## src/rtl/adc_frame_aligner.sv

```systemverilog
// adc_frame_aligner
//   Reassembles LANES samples of BITS bits from per-lane DDR bit pairs and
//   finds the frame bit offset by hunting on the sampled FCO pattern.
//   All logic runs on the rising edge of dco_clk. Reset is asynchronous and
//   active-high.
//
// Ports
//   dco_clk      capture clock
//   rst          asynchronous active-high reset
//   bit_rise     per-lane bit captured on the rising edge (earlier bit)
//   bit_fall     per-lane bit captured on the falling edge (later bit)
//   fco_rise     FCO sampled on the rising edge
//   fco_fall     FCO sampled on the falling edge
//   stall        downstream full; frames completing while high are dropped
//   force_hunt   single-cycle pulse restarting alignment (slip kept)
//   sample_data  aligned samples, lane i at [i*BITS +: BITS], MSB first bit
//   sample_valid one-cycle pulse per emitted frame
//   frame_err    qualifies sample_valid: emitted while locked, FCO mismatched
//   aligned      high while in the LOCKED state
//   slip         current bit offset of the frame window
//   err_count    saturating count of locked-state FCO mismatches
//   drop_count   saturating count of frames dropped because of stall
//
// Build option
//   ADC_FRAME_ALIGNER_STATS_EN  when defined, err_count/drop_count count;
//                               otherwise both are tied to zero and the
//                               counter registers do not exist.

module adc_frame_aligner #(
  parameter int LANES      = 8,
  parameter int BITS       = 16,
  parameter int LOCK_COUNT = 4,
  parameter int LOSS_COUNT = 3,
  parameter int CNT_W      = 16
) (
  input  logic                     dco_clk,
  input  logic                     rst,
  input  logic [LANES-1:0]         bit_rise,
  input  logic [LANES-1:0]         bit_fall,
  input  logic                     fco_rise,
  input  logic                     fco_fall,
  input  logic                     stall,
  input  logic                     force_hunt,
  output logic [LANES*BITS-1:0]    sample_data,
  output logic                     sample_valid,
  output logic                     frame_err,
  output logic                     aligned,
  output logic [$clog2(BITS)-1:0]  slip,
  output logic [CNT_W-1:0]         err_count,
  output logic [CNT_W-1:0]         drop_count
);

  localparam int HIST_W = 2 * BITS;
  localparam int SLIP_W = $clog2(BITS);
  localparam int CYC_W  = $clog2(BITS / 2);
  localparam int GOOD_W = $clog2(LOCK_COUNT + 1);
  localparam int MISS_W = $clog2(LOSS_COUNT + 1);

  localparam logic [CYC_W-1:0]  CYC_LAST    = CYC_W'(BITS / 2 - 1);
  localparam logic [SLIP_W-1:0] SLIP_LAST   = SLIP_W'(BITS - 1);
  localparam logic [BITS-1:0]   FCO_PATTERN = {{(BITS/2){1'b1}}, {(BITS/2){1'b0}}};

  typedef enum logic [1:0] {
    ST_HUNT   = 2'd0,
    ST_VERIFY = 2'd1,
    ST_LOCKED = 2'd2
  } state_t;

  state_t                  state_q, state_d;
  logic [SLIP_W-1:0]       slip_q, slip_d;
  logic [GOOD_W-1:0]       good_q, good_d;
  logic [MISS_W-1:0]       miss_q, miss_d;
  logic [CYC_W-1:0]        cyc_q, cyc_d;
  logic [HIST_W-1:0]       fco_hist_q, fco_hist_d;
  logic [HIST_W-1:0]       lane_hist_q [LANES];
  logic [HIST_W-1:0]       lane_hist_d [LANES];
  logic [LANES*BITS-1:0]   sample_data_q, sample_data_d;
  logic                    sample_valid_q, sample_valid_d;
  logic                    frame_err_q, frame_err_d;
  logic                    aligned_q, aligned_d;

  logic                    boundary_s;
  logic [BITS-1:0]         fco_window_s;
  logic                    fco_match_s;
  logic [LANES*BITS-1:0]   lane_window_s;
  logic [SLIP_W-1:0]       slip_next_s;
  logic                    err_inc_s;
  logic                    drop_inc_s;
  logic                    unused_hist_s;

  // Shift two bits per cycle into every history (rise is older) and step the frame counter.
  always_comb begin
    fco_hist_d = {fco_hist_q[HIST_W-3:0], fco_rise, fco_fall};
    for (int i = 0; i < LANES; i++) begin
      lane_hist_d[i] = {lane_hist_q[i][HIST_W-3:0], bit_rise[i], bit_fall[i]};
    end
    boundary_s = (cyc_q == CYC_LAST);
    if (boundary_s) begin
      cyc_d = {CYC_W{1'b0}};
    end else begin
      cyc_d = cyc_q + CYC_W'(1);
    end
  end

  // Extract the BITS-wide windows at offset slip from the newest bit, including this cycle's pair.
  always_comb begin
    fco_window_s = fco_hist_d[slip_q +: BITS];
    fco_match_s  = (fco_window_s == FCO_PATTERN);
    lane_window_s = {(LANES*BITS){1'b0}};
    for (int i = 0; i < LANES; i++) begin
      lane_window_s[i*BITS +: BITS] = lane_hist_d[i][slip_q +: BITS];
    end
    if (slip_q == SLIP_LAST) begin
      slip_next_s = {SLIP_W{1'b0}};
    end else begin
      slip_next_s = slip_q + SLIP_W'(1);
    end
  end

  // The two oldest history bits only exist to give the full depth; nothing reads them.
  always_comb begin
    unused_hist_s = fco_hist_q[HIST_W-1] ^ fco_hist_q[HIST_W-2];
    for (int i = 0; i < LANES; i++) begin
      unused_hist_s = unused_hist_s ^ lane_hist_q[i][HIST_W-1] ^ lane_hist_q[i][HIST_W-2];
    end
  end

  // Alignment FSM: decisions only at frame boundaries, force_hunt overrides the decision.
  always_comb begin
    state_d   = state_q;
    slip_d    = slip_q;
    good_d    = good_q;
    miss_d    = miss_q;
    err_inc_s = 1'b0;
    if (boundary_s) begin
      case (state_q)
        ST_HUNT: begin
          if (fco_match_s) begin
            if (LOCK_COUNT == 1) begin
              state_d = ST_LOCKED;
              miss_d  = {MISS_W{1'b0}};
            end else begin
              state_d = ST_VERIFY;
              good_d  = GOOD_W'(1);
            end
          end else begin
            slip_d = slip_next_s;
          end
        end
        ST_VERIFY: begin
          if (fco_match_s) begin
            good_d = good_q + GOOD_W'(1);
            if ((int'(good_q) + 1) >= LOCK_COUNT) begin
              state_d = ST_LOCKED;
              miss_d  = {MISS_W{1'b0}};
            end else begin
              state_d = ST_VERIFY;
            end
          end else begin
            state_d = ST_HUNT;
            good_d  = {GOOD_W{1'b0}};
            slip_d  = slip_next_s;
          end
        end
        ST_LOCKED: begin
          if (fco_match_s) begin
            miss_d = {MISS_W{1'b0}};
          end else begin
            err_inc_s = 1'b1;
            if ((int'(miss_q) + 1) >= LOSS_COUNT) begin
              // Lock lost: hunting resumes from the current offset.
              state_d = ST_HUNT;
              miss_d  = {MISS_W{1'b0}};
              good_d  = {GOOD_W{1'b0}};
            end else begin
              miss_d = miss_q + MISS_W'(1);
            end
          end
        end
        default: begin
          state_d = ST_HUNT;
          good_d  = {GOOD_W{1'b0}};
          miss_d  = {MISS_W{1'b0}};
        end
      endcase
    end else begin
      state_d = state_q;
    end
    if (force_hunt) begin
      state_d = ST_HUNT;
      good_d  = {GOOD_W{1'b0}};
      miss_d  = {MISS_W{1'b0}};
      slip_d  = slip_q;
    end else begin
      slip_d = slip_d;
    end
  end

  // Frame emission from the pre-update state; a stalled locked boundary is dropped instead.
  always_comb begin
    sample_data_d  = sample_data_q;
    frame_err_d    = frame_err_q;
    sample_valid_d = 1'b0;
    drop_inc_s     = 1'b0;
    if (boundary_s && (state_q == ST_LOCKED)) begin
      if (stall) begin
        drop_inc_s = 1'b1;
      end else begin
        sample_data_d  = lane_window_s;
        frame_err_d    = ~fco_match_s;
        sample_valid_d = 1'b1;
      end
    end else begin
      sample_valid_d = 1'b0;
    end
    aligned_d = (state_d == ST_LOCKED);
  end

  // State, history and output registers.
  always_ff @(posedge dco_clk or posedge rst) begin
    if (rst) begin
      state_q        <= ST_HUNT;
      slip_q         <= {SLIP_W{1'b0}};
      good_q         <= {GOOD_W{1'b0}};
      miss_q         <= {MISS_W{1'b0}};
      cyc_q          <= {CYC_W{1'b0}};
      fco_hist_q     <= {HIST_W{1'b0}};
      for (int i = 0; i < LANES; i++) begin
        lane_hist_q[i] <= {HIST_W{1'b0}};
      end
      sample_data_q  <= {(LANES*BITS){1'b0}};
      sample_valid_q <= 1'b0;
      frame_err_q    <= 1'b0;
      aligned_q      <= 1'b0;
    end else begin
      state_q        <= state_d;
      slip_q         <= slip_d;
      good_q         <= good_d;
      miss_q         <= miss_d;
      cyc_q          <= cyc_d;
      fco_hist_q     <= fco_hist_d;
      for (int i = 0; i < LANES; i++) begin
        lane_hist_q[i] <= lane_hist_d[i];
      end
      sample_data_q  <= sample_data_d;
      sample_valid_q <= sample_valid_d;
      frame_err_q    <= frame_err_d;
      aligned_q      <= aligned_d;
    end
  end

  assign sample_data  = sample_data_q;
  assign sample_valid = sample_valid_q;
  assign frame_err    = frame_err_q;
  assign aligned      = aligned_q;
  assign slip         = slip_q;

`ifdef ADC_FRAME_ALIGNER_STATS_EN
  logic [CNT_W-1:0] err_count_q, err_count_d;
  logic [CNT_W-1:0] drop_count_q, drop_count_d;

  // Saturating statistics counters.
  always_comb begin
    err_count_d  = err_count_q;
    drop_count_d = drop_count_q;
    if (err_inc_s && (err_count_q != {CNT_W{1'b1}})) begin
      err_count_d = err_count_q + CNT_W'(1);
    end else begin
      err_count_d = err_count_q;
    end
    if (drop_inc_s && (drop_count_q != {CNT_W{1'b1}})) begin
      drop_count_d = drop_count_q + CNT_W'(1);
    end else begin
      drop_count_d = drop_count_q;
    end
  end

  // Counter registers, cleared only by rst.
  always_ff @(posedge dco_clk or posedge rst) begin
    if (rst) begin
      err_count_q  <= {CNT_W{1'b0}};
      drop_count_q <= {CNT_W{1'b0}};
    end else begin
      err_count_q  <= err_count_d;
      drop_count_q <= drop_count_d;
    end
  end

  assign err_count  = err_count_q;
  assign drop_count = drop_count_q;
`else
  logic unused_stats_s;
  assign unused_stats_s = err_inc_s ^ drop_inc_s;
  assign err_count      = {CNT_W{1'b0}};
  assign drop_count     = {CNT_W{1'b0}};
`endif

endmodule

```

## config.mk

```make
export PLATFORM = asap7
export DESIGN_NAME = adc_frame_aligner
export DESIGN_NICKNAME = d
export VERILOG_FILES = /design/src/rtl/adc_frame_aligner.sv
export SDC_FILE = /design/constraint.sdc
export NUM_CORES = 1
export LEC_CHECK = 0
export ABC_AREA = 1
export BUFFER_PORTS_ARGS = -buffer_cell BUFx2_ASAP7_75t_R
export CAP_MARGIN = 15
export CORE_ASPECT_RATIO = 0.7
export CORE_UTILIZATION = 45
export CORNER = WC
export DETAILED_ROUTE_END_ITERATION = 6
export SLEW_MARGIN = 20
export SYNTH_ARGS = -nofsm -noshare
export SYNTH_HDL_FRONTEND = slang
export SYNTH_SLANG_ARGS = --single-unit
```

## constraint.sdc

```tcl
# times in ps, capacitances in fF
create_clock -name dco_clk -period 3520 [get_ports dco_clk]
set_input_delay 352 -clock dco_clk [delete_from_list [all_inputs] [get_ports dco_clk]]
set_output_delay 352 -clock dco_clk [all_outputs]
set_load 1 [all_outputs]
```

==> results.py, run 1 <==
metrics = {
    "grt": {
        "use_m3_pct": 19.7,
        "grt_max_degree": 98,
        "m2_usage_pct": 31.2,
        "grt_pass1_vias": 22500,
        "top_usage_layer": "M2",
        "globalRouteTotalUtil_pct": 11.5,
        "grt_overflow": 0,
        "grt_use_m4_pct": 4.16,
        "grt_pass1_wl_um": 13500,
    },
    "timing": {
        "slew_violations": 0,
        "fmax_mhz": 932,
        "worst_pin_slew_ps": 253,
        "rsz0062_at_grt": "false",
        "fin_crit_ps": 1073,
        "fin_setup_tns_ps": 0,
        "finalClockSkew_ps": 16.5,
        "setup_violations": 0,
        "holdWs_ps": 64.0,
        "final.period_utilization_pct": 30.5,
        "final_hold_viol_count": 0,
        "relSlewSlack_pct": 21.0,
    },
    "routing": {
        "vias_per_cell": 7.56,
        "route.antenna.remaining_nets": 0,
        "drtIter0Drc": 643,
        "routed_wl_um": 9130,
        "firstDrtPassIters": 4,
        "drc": 0,
        "wl_per_cell_um": 2.59,
        "routed-via-count": 26600,
    },
    "floorplanning": {
        "die_width_um": 36.2,
        "start_util_pct": 45.4,
        "core_um2": 811,
        "rows": 88,
        "fp.dieArea_um2": 939,
        "io_pins": 189,
        "dieHeight_um": 25.9,
    },
    "clock_network": {
        "clkTransAtPathRegs_ps": 26,
        "cts.path.max_buffers": 3,
        "cts_tree": "done",
        "clock-root-buffer": "BUFx8",
        "numCtsBuffers": 23,
        "cts_sinks": 406,
        "clk_latency_ps": 143,
        "hold_buffers": 0,
        "cts_setup_buffers": 0,
        "cts_resized": 0,
        "htree_levels": 1,
    },
    "critical_path": {
        "crit_path_end_kind": "flop",
        "start_kind": "flop",
        "reg2regPathDepth": 15,
        "cp.depth": 15,
        "r2r-start": "slip[0]$_DFFE_PP0P_",
        "startpoint": "slip[0]$_DFFE_PP0P_",
        "r2r_slack_ps": 2447,
        "r2r_end": "sample_data[21]$_DFFE_PP0P_",
        "cpPeakStageDelay_ps": 126,
        "worstPathCellList": "BUFx5 > BUFx5 > BUFx5 > BUFx5 > BUFx6f > BUFx24 > BUFx24 > AO21x1 > NOR2x1 > AO21x1 > AND2x2 > AOI21x1 > NAND2x1 > OA211x2 > AOI21x1",
        "crit_family": "buffers and inverters",
        "path_max_fanout": 75,
        "cp_slowest_cell": "BUFx5",
        "crit_arrival_ps": 1171,
        "critPathBufInv": 7,
        "worst-setup-path-type": "flop to flop",
        "crit_required_ps": 3618,
        "crit_end": "sample_data[21]$_DFFE_PP0P_",
        "cpMostUsedCell": "BUFx5",
    },
    "run": {
        "cap_violations": 0,
    },
    "finish": {
        "nets": 3307,
        "final.fill_count": 4434,
        "antenna_cells": 0,
        "final_util_pct": 49.5,
        "drive_gt1_share_pct": 20.7,
        "area_growth_pct": 8.93,
    },
    "yosys": {
        "synth_cell_type_count": 40,
        "avgSynthCellArea_um2": 0.128,
        "synth_ff_type": "DFFASRHQNx1",
        "yosys.area.top_type": "DFFASRHQNx1",
        "synth_seq_cells": 406,
        "yosysSeqAreaShare_pct": 41.8,
        "syn_area_um2": 368,
        "async_reset_ff_share_pct": 100,
        "synth.top_cell.area_share_pct": 41.8,
        "synthTopCellsByArea": "DFFASRHQNx1 (42%), AO21x1 (12%), NOR2x1 (8.1%), INVx1 (5.5%), OA21x2 (4.9%)",
        "yosys_warnings": 1,
        "synthCells": 2872,
    },
    "hold_path": {
        "min_path_type": "flop to flop",
        "worstHoldPathCells": 1,
    },
    "power_and_ir_drop": {
        "switchingPower_mw": 0.194,
        "p_int_mw": 0.225,
        "switching_share_pct": 45.8,
        "pwr-share-clk_pct": 19.2,
        "power.density_nw_per_um2": 1050,
        "ir_worst_vdd_uv": 518,
        "p_seq_share_pct": 21.0,
        "pwr-share-comb_pct": 59.8,
        "p_leak_nw": 3930,
    },
    "run_status": {
        "run_status": "complete, no violations",
    },
    "placed_design": {
        "numPortBuffers": 156,
        "place.gp.congestion": 0.585,
        "dp_hpwl_um": 6630,
    },
}
==> sequential cells by signal (all words and copies together) (netlist names) <==
signal / cells
slip: 4
miss_q: 2
sample_data: 128
fco_hist_q: 29
state_q: 2
lane_hist_d: 232
sample_valid: 1
cyc_q: 3
aligned: 1
good_q: 3
frame_err: 1
==> power by group through the flow <==
stage	clock, mW	combinational (mW)	sequential (mW)
CTS	0.0821	0.248	0.0890
detailed placement	0	0.248	0.0907
global placement	0	0.246	0.0906
finish	0.0811	0.253	0.0889
global route	0.0853	0.265	0.0892
floorplan	0	0.230	0.0912
==> final cells by class <==
type                       instances  area (µm²)  share of cell area, %
clock inverter                     7       0.612                  0.153
multi-input combinational       1736         171                   42.7
timing repair buffer             213        19.7                   4.92
clock buffer                      35        9.08                   2.26
tie                              438        19.2                   4.78
inverter                         467        20.9                   5.20
tap                              221        6.44                   1.61
sequential                       406         154                   38.4
==> metrics by stage <==
| step | worst slack [ps] | area, µm² | std cells | total power, mW |
|---|---|---|---|---|
| after floorplan | 1179 | 387 | 3308 | 0.321 |
| after global placement | 2378 | 387 | 3465 | 0.337 |
| after detailed placement | 2373 | 388 | 3467 | 0.339 |
| after CTS | 2365 | 397 | 3509 | 0.419 |
| after global routing | 2421 | 401 | 3523 | 0.440 |
| final | 2447 | 401 | 3523 | 0.423 |
==> synth_stat cells, types with 24 or more instances <==
cell type and count:
OAI21x1 69, AO221x1 74, BUFx2 192, NAND2x1 121, OR2x2 38, DFFASRHQNx1 406, OA21x2 176, NOR2x1 341
AND2x2 168, OAI22x1 30, BUFx3 40, AO21x1 486, AOI22x1 24, AO32x1 28, AOI21x1 109, INVx1 461
==> kinds of logic (layout without fill, tap and decap cells) <==
logic type	Yosys count	in the layout	share of synthesized area, %
buffers and inverters	728	722	11.7
AOI/OAI and AO/OA	1017	1017	28.8
xor gates and xnor gates	6	6	0.265
DFF	406	406	41.8
and+or+nand+nor	713	713	17.5
other	2	438	0.0238
==> worst register-to-register path: stages, from the launching register on <==
cell         delay, ps
DFFASRHQNx1        108
BUFx5              106
BUFx5              157
BUFx5              142
BUFx5              101
BUFx6f              33
BUFx24              42
BUFx24              57
AO21x1              63
NOR2x1              19
AO21x1              44
AND2x2              34
AOI21x1             26
NAND2x1             18
OA211x2             60
AOI21x1             20
==> layer usage <==
layer | wire [µm] | part of all wire, % | vias to the layer above
M1 | - | - | 9608
M2 | 3840 | 42 | 15000
M3 | 3850 | 42 | 1778
M4 | 1210 | 13 | 198
M5 | 230 | 2.5 | 5
M6 | 7 | 0.077 | 0
M7 | 0 | 0 | -
==> how the worst min path moves through the flow <==
stage	start	end	slack (ps)
6_report	lane_hist_d[53]$_DFF_PP0_	lane_hist_d[55]$_DFF_PP0_	64
5_1_grt	lane_hist_d[53]$_DFF_PP0_	lane_hist_d[55]$_DFF_PP0_	68
4_1_cts	lane_hist_d[54]$_DFF_PP0_	lane_hist_d[56]$_DFF_PP0_	65
3_5_place_dp	lane_hist_d[179]$_DFF_PP0_	lane_hist_d[181]$_DFF_PP0_	76
3_3_place_gp	lane_hist_d[34]$_DFF_PP0_	lane_hist_d[36]$_DFF_PP0_	76
2_1_floorplan	lane_hist_d[226]$_DFF_PP0_	lane_hist_d[228]$_DFF_PP0_	73
==> layout by cell type (no fill, tap or decap), types with 5 or more instances in the layout <==
master and instances:
NAND2x1 121, OAI22x1 30, INVx1 457, AO22x1 10, BUFx8 9, OA211x2 9, OAI21x1 69, INVx3 5
AO221x1 74, AND2x2 168, NAND2x2 15, BUFx10 6, OR2x2 38, BUFx3 9, NAND3x1 9, BUFx5 17
AOI22x1 24, DFFASRHQNx1 406, AO21x1 486, BUFx16f 26, AOI21x1 109, AND3x1 7, AO32x1 28, TIEHIx1 406
XOR2x2 5, BUFx2 168, TIELOx1 32, OA21x2 176, NOR2x1 341, BUFx6f 7
Note: power is estimated with default switching activity, not from simulation.
==> run 2, diff against run 1 <==
- clock period: 3520 -> 1035 ps (I/O delays scaled with it)
==> results.py, run 2 (synthesis gave the netlist of run 1 again) <==
metrics = {
    "run_status": {
        "run_status": "complete, no violations",
    },
    "floorplanning": {
        "start_util_pct": 45.4,
        "rows": 88,
        "io_pins": 189,
        "die_width_um": 36.2,
        "core_um2": 811,
        "dieHeight_um": 25.9,
        "fp.dieArea_um2": 939,
    },
    "clock_network": {
        "cts_setup_buffers": 0,
        "htree_levels": 1,
        "clock-root-buffer": "BUFx8",
        "cts_sinks": 406,
        "cts_tree": "done",
        "clkTransAtPathRegs_ps": 24,
        "cts.path.max_buffers": 3,
        "clk_latency_ps": 145,
        "numCtsBuffers": 24,
    },
    "critical_path": {
        "cpPeakStageDelay_ps": 171,
        "path_max_fanout": 55,
        "start_kind": "flop",
        "cpMostUsedCell": "AO21x1",
        "cp_slowest_cell": "DFFASRHQNx1",
        "crit_arrival_ps": 902,
        "crit_path_end_kind": "flop",
        "worst-setup-path-type": "flop to flop",
        "crit_required_ps": 1134,
        "worstPathCellList": "BUFx5 > BUFx3 > AO21x1 > NOR2x1 > AO21x1 > NOR2x1 > AO21x1 > NAND2x1 > OA211x2 > AOI21x1",
    },
    "timing": {
        "fmax_mhz": 1250,
        "fin_setup_tns_ps": 0,
        "holdWs_ps": 12.8,
        "setup_violations": 0,
        "worst_pin_slew_ps": 245,
        "slew_violations": 0,
        "fin_crit_ps": 803,
        "final_hold_viol_count": 0,
        "finalWorstSetupSlack_ps": 232,
        "finalClockSkew_ps": 16.9,
        "final.period_utilization_pct": 77.6,
        "rsz0062_at_grt": "false",
        "relSlewSlack_pct": 23.4,
    },
    "routing": {
        "route.antenna.remaining_nets": 0,
        "drtIter0Drc": 758,
        "firstDrtPassIters": 5,
        "wl_per_cell_um": 2.62,
        "vias_per_cell": 7.54,
        "routed_wl_um": 9330,
        "drc": 0,
        "routed-via-count": 26800,
    },
    "placed_design": {
        "numPortBuffers": 156,
        "place.gp.congestion": 0.588,
        "placedCellCount": 3467,
        "pre_cts_ws_ps": 266,
        "dp_hpwl_um": 6610,
        "place_area_um2": 387,
    },
    "grt": {
        "grt_overflow": 0,
        "grt_pass1_wl_um": 13800,
        "grt_pass1_vias": 23100,
        "globalRouteTotalUtil_pct": 11.7,
        "grt_max_degree": 95,
    },
    "finish": {
        "area_growth_pct": 9.12,
        "final_cells": 3555,
        "largest_reg_flops": 232,
        "antenna_cells": 0,
        "final_area_um2": 402,
        "final_util_pct": 49.6,
        "nets": 3338,
        "drive_gt1_share_pct": 21.5,
        "layout_common_cells": "AO21x1 (486), INVx1 (457), DFFASRHQNx1 (406), TIEHIx1 (406), NOR2x1 (341)",
        "layout_commonest_cell": "AO21x1",
    },
    "power_and_ir_drop": {
        "power_mw": 1.44,
        "p_leak_nw": 3910,
        "ir_worst_vdd_uv": 1890,
        "power.density_nw_per_um2": 3570,
    },
    "hold_path": {
        "min_path_type": "primary input to async pin",
    },
    "run": {
        "cap_violations": 0,
    },
}
==> run 2: cell count changes in the layout (fill, tap and decap cells not counted), moves of 2 or more <==
cell | previous run | this run
BUFx16f | 26 | 23
BUFx2 | 168 | 210
BUFx24 | 2 | 0
BUFx3 | 9 | 7
BUFx4f | 2 | 0
INVx4 | 4 | 7
==> run 2: where the power goes <==
part | switching (mW) | internal [mW] | total [mW] | leakage [nW]
clock network | 0.134 | 0.147 | 0.281 | 208
registers | 0.0142 | 0.285 | 0.300 | 981
logic | 0.522 | 0.330 | 0.854 | 2720
total | 0.670 | 0.762 | 1.44 | 3910
==> run 2: layout make-up <==
type,instances,area [µm²]
Clock inverter,10,1.14
Fill cell,4377,409
Sequential cell,406,154
Tap cell,221,6.44
Clock buffer,34,9.00
Inverter,467,21.0
Multi-Input combinational cell,1736,171
Timing Repair Buffer,243,19.9
Tie cell,438,19.2
==> run 2: path summary, 6_finish.rpt <==
path	from	end	slack [ps]	cells past startpoint
min in group dco_clk	fco_fall	fco_hist_q[0]$_DFF_PP0_	17	3
setup / recovery	slip[0]$_DFFE_PP0P_	sample_data[72]$_DFFE_PP0P_	232	10
setup reg to reg	slip[0]$_DFFE_PP0P_	sample_data[72]$_DFFE_PP0P_	232	10
hold / removal	rst	lane_hist_d[119]$_DFF_PP0_	13	3
hold reg to reg	lane_hist_d[130]$_DFF_PP0_	lane_hist_d[132]$_DFF_PP0_	62	1
max in group asynchronous	rst	lane_hist_d[197]$_DFF_PP0_	783	6
==> run 2: layer usage <==
layer	wire (µm)	vias to the layer above	track usage [%]
M1	-	9670	-
M2	3870	15100	31.6
M3	4060	1839	21.1
M4	1210	183	3.86
M5	191	0	1.31
M6	0	0	0
M7	0	-	0
==> run 2: worst max-delay path, delay by kind of cell, from the launching register on <==
kind / cells / cell delay (ps)
and+or+nand+nor: 3 / 52
AOI/OAI and AO/OA: 5 / 232
DFF: 1 / 171
buffers and inverters: 2 / 252
==> run 2: repair_timing <==
| item | in CTS | in global routing |
|---|---|---|
| hold endpoints to repair | 87 | 0 |
| hold buffers | 38 | 0 |
| resized for setup | 0 | 0 |
| setup endpoints to repair | 0 | 0 |
==> run 3, diff against run 2 <==
- ABC_AREA: 1 -> 0
- PLACE_DENSITY: not set -> 0.67
- clock period: 1035 -> 660 ps (I/O delays scaled with it)
==> results.py, run 3 <==
metrics = {
    "run_status": {
        "run_status": "complete, no violations",
    },
    "yosys": {
        "synth.top_cell.area_share_pct": 42.9,
        "avgSynthCellArea_um2": 0.128,
        "yosysSeqAreaShare_pct": 42.9,
        "yosys.area.top_type": "DFFASRHQNx1",
        "synth_seq_cells": 406,
        "synthTopCellsByCount": "INVx1 (418), DFFASRHQNx1 (406), AO21x1 (352)",
        "syn_area_um2": 359,
        "synth_ff_type": "DFFASRHQNx1",
        "async_reset_ff_share_pct": 100,
        "yosysMostFrequentCell": "INVx1",
        "synthTopCellsByArea": "DFFASRHQNx1 (43%), OA21x2 (8.8%), AO21x1 (8.6%), OA211x2 (7.5%), NAND2x1 (6.0%)",
        "synthCells": 2796,
        "yosys_warnings": 1,
        "synth_cell_type_count": 39,
    },
    "finish": {
        "nets": 3359,
        "area_growth_pct": 12.5,
        "layout_commonest_cell": "INVx1",
        "final_util_pct": 51.0,
        "drive_gt1_share_pct": 39.2,
        "final.fill_count": 4199,
        "largest_reg_flops": 232,
        "layout_common_cells": "INVx1 (414), DFFASRHQNx1 (406), TIEHIx1 (406), AO21x1 (352), OA21x2 (309)",
        "final_cells": 3573,
        "antenna_cells": 0,
    },
    "clock_network": {
        "cts_tree": "done",
        "clkTransAtPathRegs_ps": 27,
        "cts.path.max_buffers": 3,
        "htree_levels": 1,
        "cts_sinks": 406,
        "clock-root-buffer": "BUFx8",
        "numCtsBuffers": 24,
        "clk_latency_ps": 142,
    },
    "routing": {
        "m3_length_um": 3380,
        "vias_per_cell": 7.49,
        "wl_per_cell_um": 2.39,
        "wl_m2_um": 3640,
        "routed_wl_um": 8540,
        "drtIter0Drc": 927,
        "firstDrtPassIters": 4,
        "wl_m4_um": 1390,
        "drc": 0,
        "route.antenna.remaining_nets": 0,
        "routed-via-count": 26800,
    },
    "critical_path": {
        "worst-setup-path-type": "flop to flop",
        "r2r_end": "good_q[1]$_DFFE_PP0P_",
        "worstPathCellList": "BUFx3 > BUFx6f > OA211x2 > OR4x1 > OA211x2 > OR5x1 > AND2x2 > OR5x1 > OA33x2 > NAND2x2",
        "cpPeakStageDelay_ps": 110,
        "cp_slowest_cell": "DFFASRHQNx1",
        "crit_path_end_kind": "flop",
        "crit_arrival_ps": 758,
        "r2r-start": "slip[0]$_DFFE_PP0P_",
        "crit_required_ps": 765,
        "path_max_fanout": 4,
        "reg2regPathDepth": 10,
        "crit_family": "simple AND/OR/NAND/NOR gates",
        "r2r_slack_ps": 7,
        "start_kind": "flop",
        "critPathBufInv": 2,
    },
    "grt": {
        "grt_pass1_wl_um": 12800,
        "grt_max_degree": 119,
        "grt_overflow": 0,
        "grt_pass1_vias": 22300,
        "globalRouteTotalUtil_pct": 10.9,
    },
    "floorplanning": {
        "core_um2": 792,
        "dieHeight_um": 25.6,
        "rows": 87,
        "die_width_um": 35.7,
        "start_util_pct": 45.3,
        "fp.dieArea_um2": 916,
        "io_pins": 189,
    },
    "timing": {
        "relSlewSlack_pct": 22.2,
        "rsz0062_at_grt": "true",
        "final.period_utilization_pct": 98.9,
        "slew_violations": 0,
        "fmax_mhz": 1530,
        "worst_pin_slew_ps": 249,
        "fin_setup_tns_ps": 0,
        "setup_violations": 0,
        "final_hold_viol_count": 0,
        "finalClockSkew_ps": 16.3,
        "fin_crit_ps": 653,
    },
    "power_and_ir_drop": {
        "p_leak_nw": 3930,
        "ir_worst_vdd_uv": 2630,
        "power.density_nw_per_um2": 6020,
    },
    "hold_path": {
        "holdCritStartpoint": "force_hunt",
        "worstHoldPathCells": 4,
        "min_path_type": "primary input to flop",
        "whs_endpoint": "good_q[2]$_DFFE_PP0P_",
    },
    "placed_design": {
        "dp_hpwl_um": 6200,
        "place.gp.congestion": 0.601,
        "placedCellCount": 3449,
        "numPortBuffers": 156,
    },
    "run": {
        "cap_violations": 0,
    },
}
[run 3: changes by cell type in the layout (fill, tap and decap cells not counted), sizes merged, moves of 63 or more]
| cell | delta |
|---|---|
| AO21 | -134 |
| AO221 | -63 |
| AOI21 | -89 |
| BUF | +85 |
| NAND2 | +113 |
| NOR2 | -296 |
| OA21 | +133 |
| OA211 | +222 |
| OR2 | +163 |
[run 3: timing repair]
action	CTS	global route
hold buffers	60	0
pin swaps	0	5
gates resized for setup	1	18
setup endpoints to repair	4	33
hold endpoints to repair	94	0
setup buffers	0	11
gates cloned	0	2
[run 3: how the worst max path moves through the flow]
| stage | startpoint | end | slack, ps | cells past startpoint |
|---|---|---|---|---|
| after floorplan | slip[1]$_DFFE_PP0P_ | good_q[1]$_DFFE_PP0P_ | 41 | 10 |
| after global placement | slip[1]$_DFFE_PP0P_ | sample_data[10]$_DFFE_PP0P_ | 4 | 11 |
| after detailed placement | slip[1]$_DFFE_PP0P_ | sample_data[57]$_DFFE_PP0P_ | 3 | 11 |
| after CTS | slip[1]$_DFFE_PP0P_ | sample_data[35]$_DFFE_PP0P_ | 8 | 12 |
| after global routing | slip[1]$_DFFE_PP0P_ | good_q[1]$_DFFE_PP0P_ | -4 | 10 |
| final | slip[0]$_DFFE_PP0P_ | good_q[1]$_DFFE_PP0P_ | 7 | 10 |
[run 3: area by class of cell]
cell class | instances | area (µm²) | area share, %
clock buffer | 38 | 9.59 | 2.38
timing repair buffer | 324 | 27.4 | 6.79
tap | 218 | 6.36 | 1.57
timing repair inverter | 1 | 0.0875 | 0.0217
multi-input combinational | 1722 | 168 | 41.6
inverter | 420 | 18.8 | 4.66
clock inverter | 6 | 0.510 | 0.126
sequential | 406 | 154 | 38.1
tie | 438 | 19.2 | 4.75
[run 3: logic make-up after synthesis]
kind of cell | Yosys count | share of synthesized area, %
and+or+nand+nor | 718 | 17.7
other | 2 | 0.0244
DFF | 406 | 42.9
buffers and inverters | 666 | 10.3
AOI/OAI and AO/OA | 999 | 28.8
xor gates and xnor gates | 5 | 0.224
[run 3: power breakdown]
part	switching [mW]	internal (mW)
clock	0.203	0.240
sequential	0.0181	0.459
combinational	0.757	0.750
total	0.978	1.45
[run 3: stage by stage]
stage / hold slack, ps / instance area [µm²] / setup slack (ps) / total power [mW]
floorplan: 47.1 / 378 / 40.7 / 1.77
global placement: 71.3 / 385 / 3.80 / 1.94
finish: 6.80 / 404 / 7.44 / 2.43
CTS: 2.22 / 400 / 8.46 / 2.39
global route: 1.20 / 404 / -4.12 / 2.52
detailed placement: 73.5 / 385 / 3.36 / 1.95
[run 3: worst min-delay path, cell delays in order]
cell,delay (ps)
BUFx2,27
BUFx2,41
NOR2x1,23
OAI21x1,14
[run 3: layer usage]
metal,vias up,global-route usage [%]
M1,9765,-
M2,14800,31.4
M3,2013,17.4
M4,146,4.39
M5,2,1.06
M6,0,0
M7,-,0
